--- src/rtl/bcd_pkg.sv ---
// ----------------------------------------------------------------------------
// bcd_pkg
// Shared BCD digit type, digit limits and a load-clamp helper used by the
// BCD scan counter and its digit-step sub-module.
// ----------------------------------------------------------------------------
package bcd_pkg;

    typedef logic [3:0] bcd_t;

    localparam bcd_t BCD_MAX = 4'd9;
    localparam bcd_t BCD_MIN = 4'd0;

    // Non-decimal nibbles (A..F) are stored as 9.
    function automatic bcd_t bcd_clamp(input bcd_t d);
        return (d > BCD_MAX) ? BCD_MAX : d;
    endfunction

endpackage

--- src/rtl/bcd_counter_scan_if.sv ---
// ----------------------------------------------------------------------------
// bcd_counter_scan_if
// Signal bundle for bcd_counter_scan.
//   en, up, load, load_val : count controls (driven by master)
//   count, carry           : BCD count value and wrap pulse
//   x, y, z, w             : BCD code of the scanned digit (x = bit 3)
//   digit_sel              : one-hot select of the scanned digit
// There is no handshake: every signal is a plain level sampled or updated
// on each rising clock edge.
// ----------------------------------------------------------------------------
interface bcd_counter_scan_if #(
    parameter int DIGITS = 4
);
    logic                  en;
    logic                  up;
    logic                  load;
    logic [4*DIGITS-1:0]   load_val;
    logic [4*DIGITS-1:0]   count;
    logic                  carry;
    logic                  x;
    logic                  y;
    logic                  z;
    logic                  w;
    logic [DIGITS-1:0]     digit_sel;

    modport master (
        output en, up, load, load_val,
        input  count, carry, x, y, z, w, digit_sel
    );

    modport slave (
        input  en, up, load, load_val,
        output count, carry, x, y, z, w, digit_sel
    );
endinterface

--- src/rtl/bcd_digit_step.sv ---
// ----------------------------------------------------------------------------
// bcd_digit_step
// Combinational single BCD digit step, chained once per digit.
//   i_digit : current digit (0..9)
//   i_up    : 1 = increment, 0 = decrement
//   i_cin   : step request (carry/borrow in); when low the digit passes through
//   o_digit : next digit
//   o_cout  : carry (9 -> 0) or borrow (0 -> 9) out
// ----------------------------------------------------------------------------
module bcd_digit_step
    import bcd_pkg::*;
(
    input  bcd_t i_digit,
    input  logic i_up,
    input  logic i_cin,
    output bcd_t o_digit,
    output logic o_cout
);

    always_comb begin
        o_digit = i_digit;
        o_cout  = 1'b0;
        if (i_cin) begin
            if (i_up) begin
                if (i_digit >= BCD_MAX) begin
                    o_digit = BCD_MIN;
                    o_cout  = 1'b1;
                end else begin
                    o_digit = i_digit + 4'd1;
                end
            end else begin
                if (i_digit == BCD_MIN) begin
                    o_digit = BCD_MAX;
                    o_cout  = 1'b1;
                end else begin
                    o_digit = i_digit - 4'd1;
                end
            end
        end
    end

endmodule

--- src/rtl/bcd_counter_scan.sv ---
// ----------------------------------------------------------------------------
// bcd_counter_scan
// Multi-digit BCD up/down counter with a time-multiplexed digit scan output
// feeding a downstream combinational BCD-to-7-segment decoder.
//   clk  : system clock, rising edge
//   rst  : asynchronous active-high reset
//   bus  : bcd_counter_scan_if slave (en/up/load/load_val in;
//          count/carry/x/y/z/w/digit_sel out)
// Parameters: DIGITS (2..8), SCAN_DIV (cycles per scan slot, >= 2).
// Optional macro BCD_SCAN_BLANK_EN: leading-zero blanking of digits > 0.
// ----------------------------------------------------------------------------
module bcd_counter_scan
    import bcd_pkg::*;
#(
    parameter int DIGITS   = 4,
    parameter int SCAN_DIV = 1000
) (
    input logic               clk,
    input logic               rst,
    bcd_counter_scan_if.slave bus
);

    localparam int PW = (SCAN_DIV > 1) ? $clog2(SCAN_DIV) : 1;
    localparam int IW = (DIGITS > 1) ? $clog2(DIGITS) : 1;

    logic [4*DIGITS-1:0] r_count;
    logic                r_carry;
    logic [PW-1:0]       r_presc;
    logic [IW-1:0]       r_idx;
    logic [DIGITS-1:0]   r_sel;
    bcd_t                r_xyzw;

    logic [4*DIGITS-1:0] w_next;
    logic [4*DIGITS-1:0] w_load;
    logic [DIGITS:0]     w_chain;
    logic                w_presc_tc;
    bcd_t                w_scan_digit;
    logic [DIGITS-1:0]   w_scan_sel;
    logic                w_blank;

    // Digit 0 always steps; higher digits step on the carry/borrow chain.
    assign w_chain[0] = 1'b1;

    for (genvar g = 0; g < DIGITS; g++) begin : g_digit
        bcd_digit_step u_step (
            .i_digit (r_count[4*g +: 4]),
            .i_up    (bus.up),
            .i_cin   (w_chain[g]),
            .o_digit (w_next[4*g +: 4]),
            .o_cout  (w_chain[g+1])
        );
        assign w_load[4*g +: 4] = bcd_clamp(bus.load_val[4*g +: 4]);
    end

    // Count register: load has priority over enable; carry pulses only on
    // a wrap out of the top digit.
    always_ff @(posedge clk or posedge rst) begin
        if (rst) begin
            r_count <= '0;
            r_carry <= 1'b0;
        end else if (bus.load) begin
            r_count <= w_load;
            r_carry <= 1'b0;
        end else if (bus.en) begin
            r_count <= w_next;
            r_carry <= w_chain[DIGITS];
        end else begin
            r_carry <= 1'b0;
        end
    end

    // Scan prescaler and digit index.
    assign w_presc_tc = (r_presc == PW'(SCAN_DIV - 1));

    always_ff @(posedge clk or posedge rst) begin
        if (rst) begin
            r_presc <= '0;
            r_idx   <= '0;
        end else if (w_presc_tc) begin
            r_presc <= '0;
            r_idx   <= (r_idx == IW'(DIGITS - 1)) ? '0 : r_idx + IW'(1);
        end else begin
            r_presc <= r_presc + PW'(1);
        end
    end

    // Select the scanned digit and its one-hot common.
    always_comb begin
        w_scan_digit = BCD_MIN;
        w_scan_sel   = '0;
        for (int i = 0; i < DIGITS; i++) begin
            if (r_idx == IW'(i)) begin
                w_scan_digit  = r_count[4*i +: 4];
                w_scan_sel[i] = 1'b1;
            end
        end
    end

`ifdef BCD_SCAN_BLANK_EN
    // w_zero_from[i] is set when digits i..DIGITS-1 are all zero.
    logic [DIGITS:0] w_zero_from;
    assign w_zero_from[DIGITS] = 1'b1;
    for (genvar g = 0; g < DIGITS; g++) begin : g_zero
        assign w_zero_from[g] = w_zero_from[g+1] & (r_count[4*g +: 4] == BCD_MIN);
    end

    // Digit 0 is never blanked.
    always_comb begin
        w_blank = 1'b0;
        for (int i = 1; i < DIGITS; i++) begin
            if (r_idx == IW'(i) && w_zero_from[i]) begin
                w_blank = 1'b1;
            end
        end
    end
`else
    assign w_blank = 1'b0;
`endif

    // Registered scan outputs, refreshed every cycle.
    always_ff @(posedge clk or posedge rst) begin
        if (rst) begin
            r_sel  <= DIGITS'(1);
            r_xyzw <= BCD_MIN;
        end else if (w_blank) begin
            r_sel  <= '0;
            r_xyzw <= BCD_MIN;
        end else begin
            r_sel  <= w_scan_sel;
            r_xyzw <= w_scan_digit;
        end
    end

    assign bus.count     = r_count;
    assign bus.carry     = r_carry;
    assign bus.digit_sel = r_sel;
    assign bus.x         = r_xyzw[3];
    assign bus.y         = r_xyzw[2];
    assign bus.z         = r_xyzw[1];
    assign bus.w         = r_xyzw[0];

endmodule

--- src/flat_wrapper.sv ---
// flat-port wrapper written by rule: the top's interface ports become plain ports
module bcd_counter_scan_flat import bcd_pkg::*;
#(
    parameter int DIGITS   = 4,
    parameter int SCAN_DIV = 1000
)
  (clk, rst, bus_en, bus_up, bus_load, bus_load_val, bus_count, bus_carry, bus_x, bus_y, bus_z, bus_w, bus_digit_sel);
  bcd_counter_scan_if #(.DIGITS(DIGITS)) bus_i ();
  input logic clk;
  input logic rst;
  input wire logic [$bits(bus_i.en)-1:0] bus_en;
  input wire logic [$bits(bus_i.up)-1:0] bus_up;
  input wire logic [$bits(bus_i.load)-1:0] bus_load;
  input wire logic [$bits(bus_i.load_val)-1:0] bus_load_val;
  output wire logic [$bits(bus_i.count)-1:0] bus_count;
  output wire logic [$bits(bus_i.carry)-1:0] bus_carry;
  output wire logic [$bits(bus_i.x)-1:0] bus_x;
  output wire logic [$bits(bus_i.y)-1:0] bus_y;
  output wire logic [$bits(bus_i.z)-1:0] bus_z;
  output wire logic [$bits(bus_i.w)-1:0] bus_w;
  output wire logic [$bits(bus_i.digit_sel)-1:0] bus_digit_sel;
  assign bus_i.en = bus_en;
  assign bus_i.up = bus_up;
  assign bus_i.load = bus_load;
  assign bus_i.load_val = bus_load_val;
  assign bus_count = bus_i.count;
  assign bus_carry = bus_i.carry;
  assign bus_x = bus_i.x;
  assign bus_y = bus_i.y;
  assign bus_z = bus_i.z;
  assign bus_w = bus_i.w;
  assign bus_digit_sel = bus_i.digit_sel;
  bcd_counter_scan #(.DIGITS(DIGITS), .SCAN_DIV(SCAN_DIV)) u_core (.clk(clk), .rst(rst), .bus(bus_i));
endmodule
--- config.mk ---
export PLATFORM = ihp-sg13g2
export DESIGN_NAME = bcd_counter_scan_flat
export DESIGN_NICKNAME = d
export VERILOG_FILES = /design/src/rtl/bcd_pkg.sv /design/src/rtl/bcd_counter_scan_if.sv /design/src/rtl/bcd_digit_step.sv /design/src/rtl/bcd_counter_scan.sv /design/src/flat_wrapper.sv
export SDC_FILE = /design/constraint.sdc
export NUM_CORES = 1
export LEC_CHECK = 0
export CORE_MARGIN = 20
export CORE_UTILIZATION = 23
export DETAILED_ROUTE_END_ITERATION = 12
export DONT_BUFFER_PORTS = 1
export SYNTH_ARGS = -nofsm -noshare
export SYNTH_HDL_FRONTEND = slang
export SYNTH_HIERARCHICAL = 1
export SYNTH_SLANG_ARGS = --single-unit
--- constraint.sdc ---
create_clock -name clk -period 2.03 [get_ports clk]
set_input_delay 0.406 -clock clk [delete_from_list [all_inputs] [get_ports clk]]
set_output_delay 0.406 -clock clk [all_outputs]
set_load 0.005 [all_outputs]
==> results of run 1 <==
where the power goes:
group / internal [mW] / switching (mW)
combinational: 0.0969 / 0.126
clock: 0.329 / 0.197
sequential: 1.02 / 0.0340
registers in the layout, indices dropped and copies added (netlist names):
name and cells:
u_core/bus.digit_sel 4, u_core/bus.carry 1, u_core/r_idx 2, u_core/r_xyzw 4, u_core/r_presc 10, u_core/bus.count 16
kinds of logic (layout without fill, tap and decap cells):
logic type      after synthesis  in the layout  synth area share [%]
simple gates                139            139                  28.3
compound gates               97             97                  20.3
flops                        37             37                  40.0
buf+inv                      27             54                  4.28
mux                           9              9                  5.36
xor+xnor                      5              5                  1.60
other cells                   1              8                 0.160
placed cells by master (no fill, tap or decap):
cell type,Yosys,final
dfrbpq_1,37,37
mux2_1,5,5
nand2_1,23,23
nor4_2,1,1
nand3_1,7,7
a22oi_1,16,16
nor2_1,22,22
a21o_1,4,4
and3_2,1,1
a21oi_1,33,33
nand2b_1,8,8
nor3_2,4,4
nor3_1,7,7
nand2_2,1,1
o21ai_1,44,44
nand4_1,2,2
inv_2,1,1
buf_8,1,9
nor2b_1,34,34
nor4_1,2,2
mux4_1,4,4
or2_1,1,1
or4_1,1,1
and2_1,11,11
xor2_1,2,2
and3_1,5,5
inv_1,16,19
nor2_2,4,4
xnor2_1,3,3
nor2b_2,5,5
tiehi,1,8
buf_1,3,25
per-layer routing:
layer   up-vias  global-route usage (%)  wire length, um
Metal1     1195                       -                -
Metal2     1045                    10.6             5260
Metal3       67                    6.55             4400
Metal4        0                   0.247              373
Metal5        -                       0                0
critical path, delay by kind of cell (launching register included):
kind	cells	cell delay [ns]
simple gates	3	0.39
flops	1	0.23
buf+inv	3	0.34
compound gates	7	0.68
stage by stage:
| step | hold WS (ns) | std cells | util [%] | power (mW) | setup WS, ns |
|---|---|---|---|---|---|
| 2_1_floorplan | 0.268 | 322 | - | 1.22 | 0.0553 |
| 3_3_place_gp | 0.281 | 337 | 24.5 | 1.28 | 0.297 |
| 3_5_place_dp | 0.281 | 337 | 24.5 | 1.29 | 0.226 |
| 4_1_cts | 0.290 | 349 | 25.7 | 1.82 | 0.282 |
| 5_1_grt | 0.302 | 349 | 25.7 | 1.88 | 0.0577 |
| 6_report | 0.289 | 349 | 25.7 | 1.80 | 0.265 |
area by class of cell:
| class | count | area, sq um |
|---|---|---|
| tie cells | 8 | 58.1 |
| clock inverters | 3 | 16.3 |
| multi-input cells | 250 | 2520 |
| flip-flops and latches | 37 | 1810 |
| repair buffers | 25 | 181 |
| fillers | 1337 | 14200 |
| inverters | 17 | 94.3 |
| clock buffers | 9 | 212 |
worst max-delay path by stage:
stage | from | endpoint | slack (ns) | depth (start not counted)
after floorplan | bus_up | u_core/bus.count[13] | 0.06 | 13
after global placement | bus_up | u_core/bus.count[15] | 0.30 | 13
after detailed placement | bus_up | u_core/bus.count[14] | 0.23 | 13
after CTS | u_core/bus.count[1] | u_core/bus.count[14] | 0.28 | 13
after global routing | u_core/bus.count[1] | u_core/bus.count[14] | 0.06 | 13
final | u_core/bus.count[1] | u_core/bus.count[14] | 0.26 | 13
==> flow_summary.yaml, run 1 <==
die:
  die_y_um: 180
  dieArea_sq_um: 32600
  die_x_um: 180
  placementRows: 36
  initial_core_util_pct: 23.8
  io_pins: 46
  n_tap_cell: 0
  coreArea_sq_um: 19100
detailed_routing:
  post_drt_wl_per_cell_um: 28.7
  drtIter0Drc: 100
  drt-total-wl_mm: 10.0
  vias: 2307
  drc: 0
  viasPerCell: 6.61
  dr.pass1.iters: 4
  ant_nets: 0
clocking:
  hold_buffers: 0
  cts_setup_buffers: 0
  cts_max_level: 3
  cts_tree: "done"
  cts_root_buf: "buf_8"
  cts.path.max_buffers: 2
  cts_resized: 0
  clk_latency_ns: 0.17
  clock-sinks: 37
  cts_buffers: 9
  clkTransAtPathRegs_ns: 0.03
timing:
  fmax_ghz: 0.566
  finalSetupViolations: 0
  min_period_ns: 1.77
  max_slew.worst_pin.slew_ns: 0.278
  drv_slew: 0
  fin_setup_tns_ns: 0
  drv_fanout: 0
  grt_setup_unrepaired: "no"
  skew_ns: 0.00157
  hold_viol_final: 0
  max_slew_margin_pct: 88.9
  finalCritPeriodShare_pct: 87.0
setup_path:
  slowest_delay_ns: 0.23
  cp-start-kind: "flip-flop"
  cp.required_ns: 2.08
  path_class: "reg -> reg"
  reg2regPathDepth: 13
  reg2reg_to: "u_core/bus.count[14]"
  r2r_setup_slack_ns: 0.26
  r2r-start: "u_core/bus.count[1]"
  critPathArrivalTime_ns: 1.82
  endpoint_kind: "flip-flop"
  cp_cell_sequence: "nor3_1 > nand2_1 > a21oi_1 > inv_1 > a21oi_1 > inv_1 > a21oi_1 > buf_1 > o21ai_1 > o21ai_1 > nand2b_1 > a21oi_1 > o21ai_1"
  crit_top_cell: "a21oi_1"
  cp_slowest_cell: "dfrbpq_1"
  cp_max_fo: 6
yosys:
  ys_seq_area_share_pct: 40.0
  synth.area.top_cells: "dfrbpq_1 40%, o21ai_1 8.8%, nor2b_1 6.8%, a21oi_1 6.6%, a22oi_1 3.8%"
  synth_warnings: 8
  syn_area_sq_um: 4540
  synthFlopType: "dfrbpq_1"
  synth_cell_type_count: 33
  synth_area_per_cell_sq_um: 14.4
  yosys.area.top_type: "dfrbpq_1"
  synth.top_cell.area_share_pct: 40.0
  yosysMostFrequentCell: "o21ai_1"
  synth.ff_latch_count: 37
  syn_inst: 315
  yosys-top-cells-count: "44 x o21ai_1, 37 x dfrbpq_1, 34 x nor2b_1"
hold_path:
  holdPathStages: 1
  hold_class: "reg -> reg"
  holdPathEnd: "u_core/bus.digit_sel[3]"
  hp-start: "u_core/r_idx[1]"
grt:
  grt_max_degree: 34
  grt_pass1_vias: 2166
  grt_pass1_wl_mm: 15.4
  antenna_found_initial: 0
  track_usage_pct: 4.23
  gr-total-overflow: 0
final_layout:
  synthToLayoutAreaGrowth_pct: 7.96
  final_nets: 369
  design_area_sq_um: 4900
  antenna_cells: 0
  drive_gt1_share_pct: 7.45
placed_design:
  dp_hpwl_mm: 7.96
  place_congestion: 0.521
  port-buffer-count: 0
  post_dp_cell_area_sq_um: 4670
pwr:
  p_leak_nw: 901
  ir_drop_mv: 3.55
  p_per_area_nw_per_um2: 368
flow_run:
  max_cap_violations: 0
outcome:
  status: "complete, no violations"
(Power assumes the default switching activity.)
==> run 2: changes to the inputs <==
GPL_TIMING_DRIVEN = 0   (was default)
==> run 2 against run 1 <==
  * Routed wire length rose by 2.7%
  * Hold slack got worse by 0.00056 ns
  * Register-to-register slack worse by 0.06 ns
  * Clock power fell by 0.8%
  * Sequential cell count stayed put
  * Core utilization up 0.61 points
  * Non-clock buffer count up 8
  * Die area stayed put
  * Critical path type unchanged
  * Highest routed layer unchanged
==> flow_summary.yaml, run 2 (synthesis gave the netlist of run 1 again) <==
pwr:
  pwr-share-comb_pct: 11.7
  p_per_area_nw_per_um2: 361
  power_frac_seq_pct: 59.3
  p_leak_nw: 897
  ir_drop_mv: 2.34
  pwr-share-clk_pct: 28.9
  power_mw: 1.81
  p_int_mw: 1.45
  switching_share_pct: 20.0
  power_switching_mw: 0.362
timing:
  finalSetupViolations: 0
  skew_ns: 0.00292
  drv_fanout: 0
  max_slew.worst_pin.slew_ns: 0.245
  grt_setup_unrepaired: "no"
  fmax_ghz: 0.547
  max_slew_margin_pct: 90.2
  finalCritPeriodShare_pct: 90.0
  min_period_ns: 1.83
  drv_slew: 0
  hold_viol_final: 0
  fin_setup_tns_ns: 0
clocking:
  clkTransAtPathRegs_ns: 0.03
  cts_tree: "done"
  clk_latency_ns: 0.17
  cts_root_buf: "buf_8"
  cts_buffers: 9
  cts_max_level: 3
  clock-sinks: 37
  hold_buffers: 0
  cts.path.max_buffers: 2
detailed_routing:
  vias: 2400
  drt-total-wl_mm: 10.3
  post_drt_wl_per_cell_um: 28.9
  drc: 0
  drtIter0Drc: 172
  ant_nets: 0
  viasPerCell: 6.72
  dr.pass1.iters: 4
setup_path:
  r2r_setup_slack_ns: 0.20
  path_class: "reg -> reg"
  cp-start-kind: "flip-flop"
  cp.required_ns: 2.07
  reg2regPathDepth: 13
  reg2reg_to: "u_core/bus.count[14]"
  cp_max_fo: 9
  r2r-start: "u_core/bus.count[3]"
  endpoint_kind: "flip-flop"
  critPathArrivalTime_ns: 1.87
final_layout:
  final_nets: 377
  final_common_cell: "o21ai_1"
  synthToLayoutAreaGrowth_pct: 10.5
  largest_reg_flops: 16
  layout_common_cells: "44 x o21ai_1, 34 x nor2b_1, 34 x dfrbpq_1"
  drive_gt1_share_pct: 11.5
  antenna_cells: 0
outcome:
  status: "complete, no violations"
placed_design:
  port-buffer-count: 0
  place_congestion: 0.529
  dp_hpwl_mm: 8.16
hold_path:
  holdPathStages: 1
  hold_class: "reg -> reg"
  hp-start: "u_core/r_presc[2]"
  holdPathEnd: "u_core/r_presc[2]"
grt:
  grt_pass1_wl_mm: 15.6
  gr-total-overflow: 0
  grt_pass1_vias: 2229
  track_usage_pct: 4.26
  grt_max_degree: 25
  antenna_found_initial: 0
die:
  die_x_um: 180
  dieArea_sq_um: 32600
  initial_core_util_pct: 23.8
  coreArea_sq_um: 19100
  placementRows: 36
  n_tap_cell: 0
  io_pins: 46
  die_y_um: 180
flow_run:
  max_cap_violations: 0
## run 2: changes by cell type in the layout (fill, tap and decap cells not counted)
| cell | previous run | this run |
|---|---|---|
| a21oi_1 | 33 | 30 |
| a21oi_2 | 0 | 3 |
| buf_2 | 0 | 7 |
| buf_8 | 9 | 10 |
| dfrbpq_1 | 37 | 34 |
| dfrbpq_2 | 0 | 3 |
| nor3_1 | 7 | 6 |
| nor3_2 | 4 | 5 |
## run 2: worst max-delay path, stage by stage, from the launching register on
cell	delay, ns
dfrbpq_2	0.25
and2_1	0.15
nand2b_1	0.08
a21oi_2	0.18
inv_1	0.14
a21oi_2	0.13
inv_1	0.12
a21oi_2	0.12
buf_2	0.11
o21ai_1	0.07
o21ai_1	0.11
nand2b_1	0.07
a21oi_1	0.08
o21ai_1	0.06
## run 2: routing by layer
metal   wire [um]  up-vias  GRT usage (%)  part of all wire (%)
Metal4        517        0              0                   5.0
Metal5          0        -              0                     0
Metal1          -     1217              -                     -
Metal3       4480       91           6.52                    43
Metal2       5310     1092           11.0                    52
## run 2: power groups by stage
stage,Sequential [mW],Combinational (mW),Clock (mW)
4_1_cts,1.07,0.210,0.533
2_1_floorplan,1.07,0.156,0
6_report,1.07,0.213,0.523
3_5_place_dp,1.08,0.207,0
3_3_place_gp,1.09,0.181,0
5_1_grt,1.08,0.236,0.564
## run 2: worst max-delay path by stage
stage	startpoint	end	slack, ns	depth (start not counted)
2_1_floorplan	bus_up	u_core/bus.count[13]	0.06	13
3_3_place_gp	bus_up	u_core/bus.count[13]	-0.40	13
3_5_place_dp	bus_up	u_core/bus.count[13]	-0.46	13
4_1_cts	u_core/bus.count[2]	u_core/bus.count[13]	0.03	13
5_1_grt	u_core/bus.count[3]	u_core/bus.count[14]	0.03	13
6_report	u_core/bus.count[3]	u_core/bus.count[14]	0.20	13
## run 2: stage by stage
stage | util [%] | setup slack, ns | hold WS [ns] | instances | cell area, sq um
after global routing | 26.3 | 0.0302 | 0.296 | 357 | 5010
after floorplan | - | 0.0553 | 0.268 | 322 | 4590
after global placement | 24.0 | -0.400 | 0.281 | 322 | 4590
final | 26.3 | 0.202 | 0.288 | 357 | 5010
after detailed placement | 24.7 | -0.463 | 0.283 | 339 | 4710
after CTS | 26.1 | 0.0327 | 0.290 | 353 | 4970
## run 2: cell type report
class,count,area (sq um)
inverters,17,94.3
clock inverters,3,16.3
plain buffers,10,99.8
repair buffers,23,169
fillers,1321,14100
tie cells,8,58.1
flip-flops and latches,37,1820
clock buffers,9,212
multi-input cells,250,2550
## run 2: timing repair
item,4_1_cts,5_1_grt
pin swaps,0,0
resized for setup,3,4
endpoints found under the hold margin,0,0
setup buffers,2,4
endpoints found under the setup margin,5,4
==> run 3: changes to the inputs <==
CORE_MARGIN = default   (was 20)
==> run 3 against run 2 <==
  * Design area increased by 0.80%
  * Die area decreased by 5.5%
  * Count of clock-buffer cells in the layout unchanged
  * Critical endpoint is now u_core/bus.count[13]
  * Critical path type unchanged
==> flow_summary.yaml, run 3 (synthesis gave the netlist of run 1 again) <==
die:
  placementRows: 36
  die_y_um: 175
  dieArea_sq_um: 30800
  initial_core_util_pct: 23.8
  io_pins: 46
  coreArea_sq_um: 19100
  die_x_um: 175
  n_tap_cell: 0
detailed_routing:
  drt-total-wl_mm: 10.8
  dr_wl_metal4_um: 376
  wl_metal2_mm: 5.76
  vias: 2367
  drc: 0
  post_drt_wl_per_cell_um: 29.8
  ant_nets: 0
  drtIter0Drc: 165
  viasPerCell: 6.52
  wl_metal3_mm: 4.69
  dr.pass1.iters: 4
timing:
  grt_setup_unrepaired: "no"
  skew_ns: 0.00388
  fmax_ghz: 0.552
  max_slew_margin_pct: 90.1
  max_slew.worst_pin.slew_ns: 0.248
  min_period_ns: 1.81
  finalSetupViolations: 0
  finalCritPeriodShare_pct: 89.3
  drv_slew: 0
  drv_fanout: 0
  hold_viol_final: 0
setup_path:
  timing.critical_path.buf_inv: 2
  critPathArrivalTime_ns: 1.85
  cp_cell_sequence: "nor3_2 > nand2_1 > a21oi_2 > inv_1 > a21oi_2 > inv_1 > a21oi_2 > nor2b_1 > mux2_1 > a22oi_1 > o21ai_1 > a21oi_1 > o21ai_1"
  slowest_delay_ns: 0.28
  cp.required_ns: 2.07
  path_class: "reg -> reg"
  cp-start-kind: "flip-flop"
  endpoint_kind: "flip-flop"
  crit_top_cell: "a21oi_2"
  cp_slowest_cell: "dfrbpq_1"
  cp_max_fo: 8
  cp_top_family: "compound AO/OA/AOI/OAI gates"
grt:
  gr-total-overflow: 0
  track_usage_pct: 4.80
  antenna_found_initial: 0
  grt_pass1_wl_mm: 16.4
  grt_pass1_vias: 2296
  grt_max_degree: 25
outcome:
  status: "complete, no violations"
pwr:
  p_leak_nw: 894
  p_per_area_nw_per_um2: 362
  ir_drop_mv: 4.41
  power_mw: 1.83
clocking:
  clock-sinks: 37
  cts_root_buf: "buf_8"
  cts_buffers: 9
  cts_max_level: 3
  clkTransAtPathRegs_ns: 0.03
  clk_latency_ns: 0.17
  cts_tree: "done"
  hold_buffers: 0
  cts.path.max_buffers: 2
flow_run:
  max_cap_violations: 0
placed_design:
  place_congestion: 0.492
  dp_hpwl_mm: 8.28
  port-buffer-count: 0
  place_inst: 339
hold_path:
  hold_class: "reg -> reg"
final_layout:
  synthToLayoutAreaGrowth_pct: 11.4
  layout_common_cells: "44 x o21ai_1, 35 x dfrbpq_1, 34 x nor2b_1"
  antenna_cells: 0
  final_common_cell: "o21ai_1"
  final_nets: 383
  largest_reg_flops: 16
  drive_gt1_share_pct: 10.7
  final_cells: 363
[run 3: cell types whose count changed in the layout (fill, tap and decap cells not counted)]
cell	previous run	this run
dfrbpq_2	3	2
dfrbpq_1	34	35
buf_2	7	6
buf_1	25	32
[run 3: metrics by stage]
step	utilization [%]	instance area, sq um	setup slack (ns)	hold slack [ns]	TNS [ns]
after detailed placement	24.7	4710	-0.471	0.284	-1.72
after global placement	24.0	4590	-0.393	0.280	-1.38
final	26.5	5050	0.217	0.291	0
after global routing	26.5	5050	0.0815	0.299	0
after CTS	26.0	4970	0.0142	0.293	0
after floorplan	-	4590	0.0553	0.268	0
[run 3: worst paths after layout]
path / depth (start not counted) / start / slack [ns] / to
min: 1 / u_core/r_presc[1] / 0.29 / u_core/r_presc[1]
max in group asynchronous: 5 / rst / 0.80 / u_core/r_xyzw[0]
min in group asynchronous: 2 / rst / 0.49 / u_core/bus.count[11]
max: 13 / u_core/bus.count[0] / 0.22 / u_core/bus.count[13]
min reg2reg: 1 / u_core/r_presc[1] / 0.29 / u_core/r_presc[1]
max reg2reg: 13 / u_core/bus.count[0] / 0.22 / u_core/bus.count[13]
[run 3: area by class of cell]
type                            count  area [sq um]
Sequential cell                    37          1820
Multi-Input combinational cell    250          2550
Clock inverter                      3          16.3
Clock buffer                        9           212
Tie cell                            8          58.1
Inverter                           17          94.3
Timing Repair Buffer               29           210
Buffer                             10          99.8
Fill cell                        1325         14000
[run 3: worst register-to-register path, stage delays in order, from the launching register on]
cell and delay (ns):
dfrbpq_1 0.28, nor3_2 0.14, nand2_1 0.11, a21oi_2 0.12, inv_1 0.11, a21oi_2 0.12, inv_1 0.10, a21oi_2 0.14
nor2b_1 0.13, mux2_1 0.11, a22oi_1 0.06, o21ai_1 0.06, a21oi_1 0.09, o21ai_1 0.10
[run 3: metal layers]
metal   up-vias  share of wire [%]  global-route usage, %
Metal1     1222                  -                      -
Metal2     1081                 53                   12.2
Metal3       62                 43                   7.42
Metal4        2                3.5                  0.147
Metal5        -              0.028                      0
[run 3: what timing repair did]
item / CTS / global route
endpoints found under the setup margin: 6 / 4
setup buffers: 0 / 12
pin swaps: 0 / 1
resized for setup: 6 / 0
[run 3: power by group]
group          total (mW)  internal (mW)  switching (mW)
sequential           1.08           1.02          0.0569
combinational       0.216         0.0982           0.118
clock               0.534          0.329           0.204
total                1.83           1.45           0.379
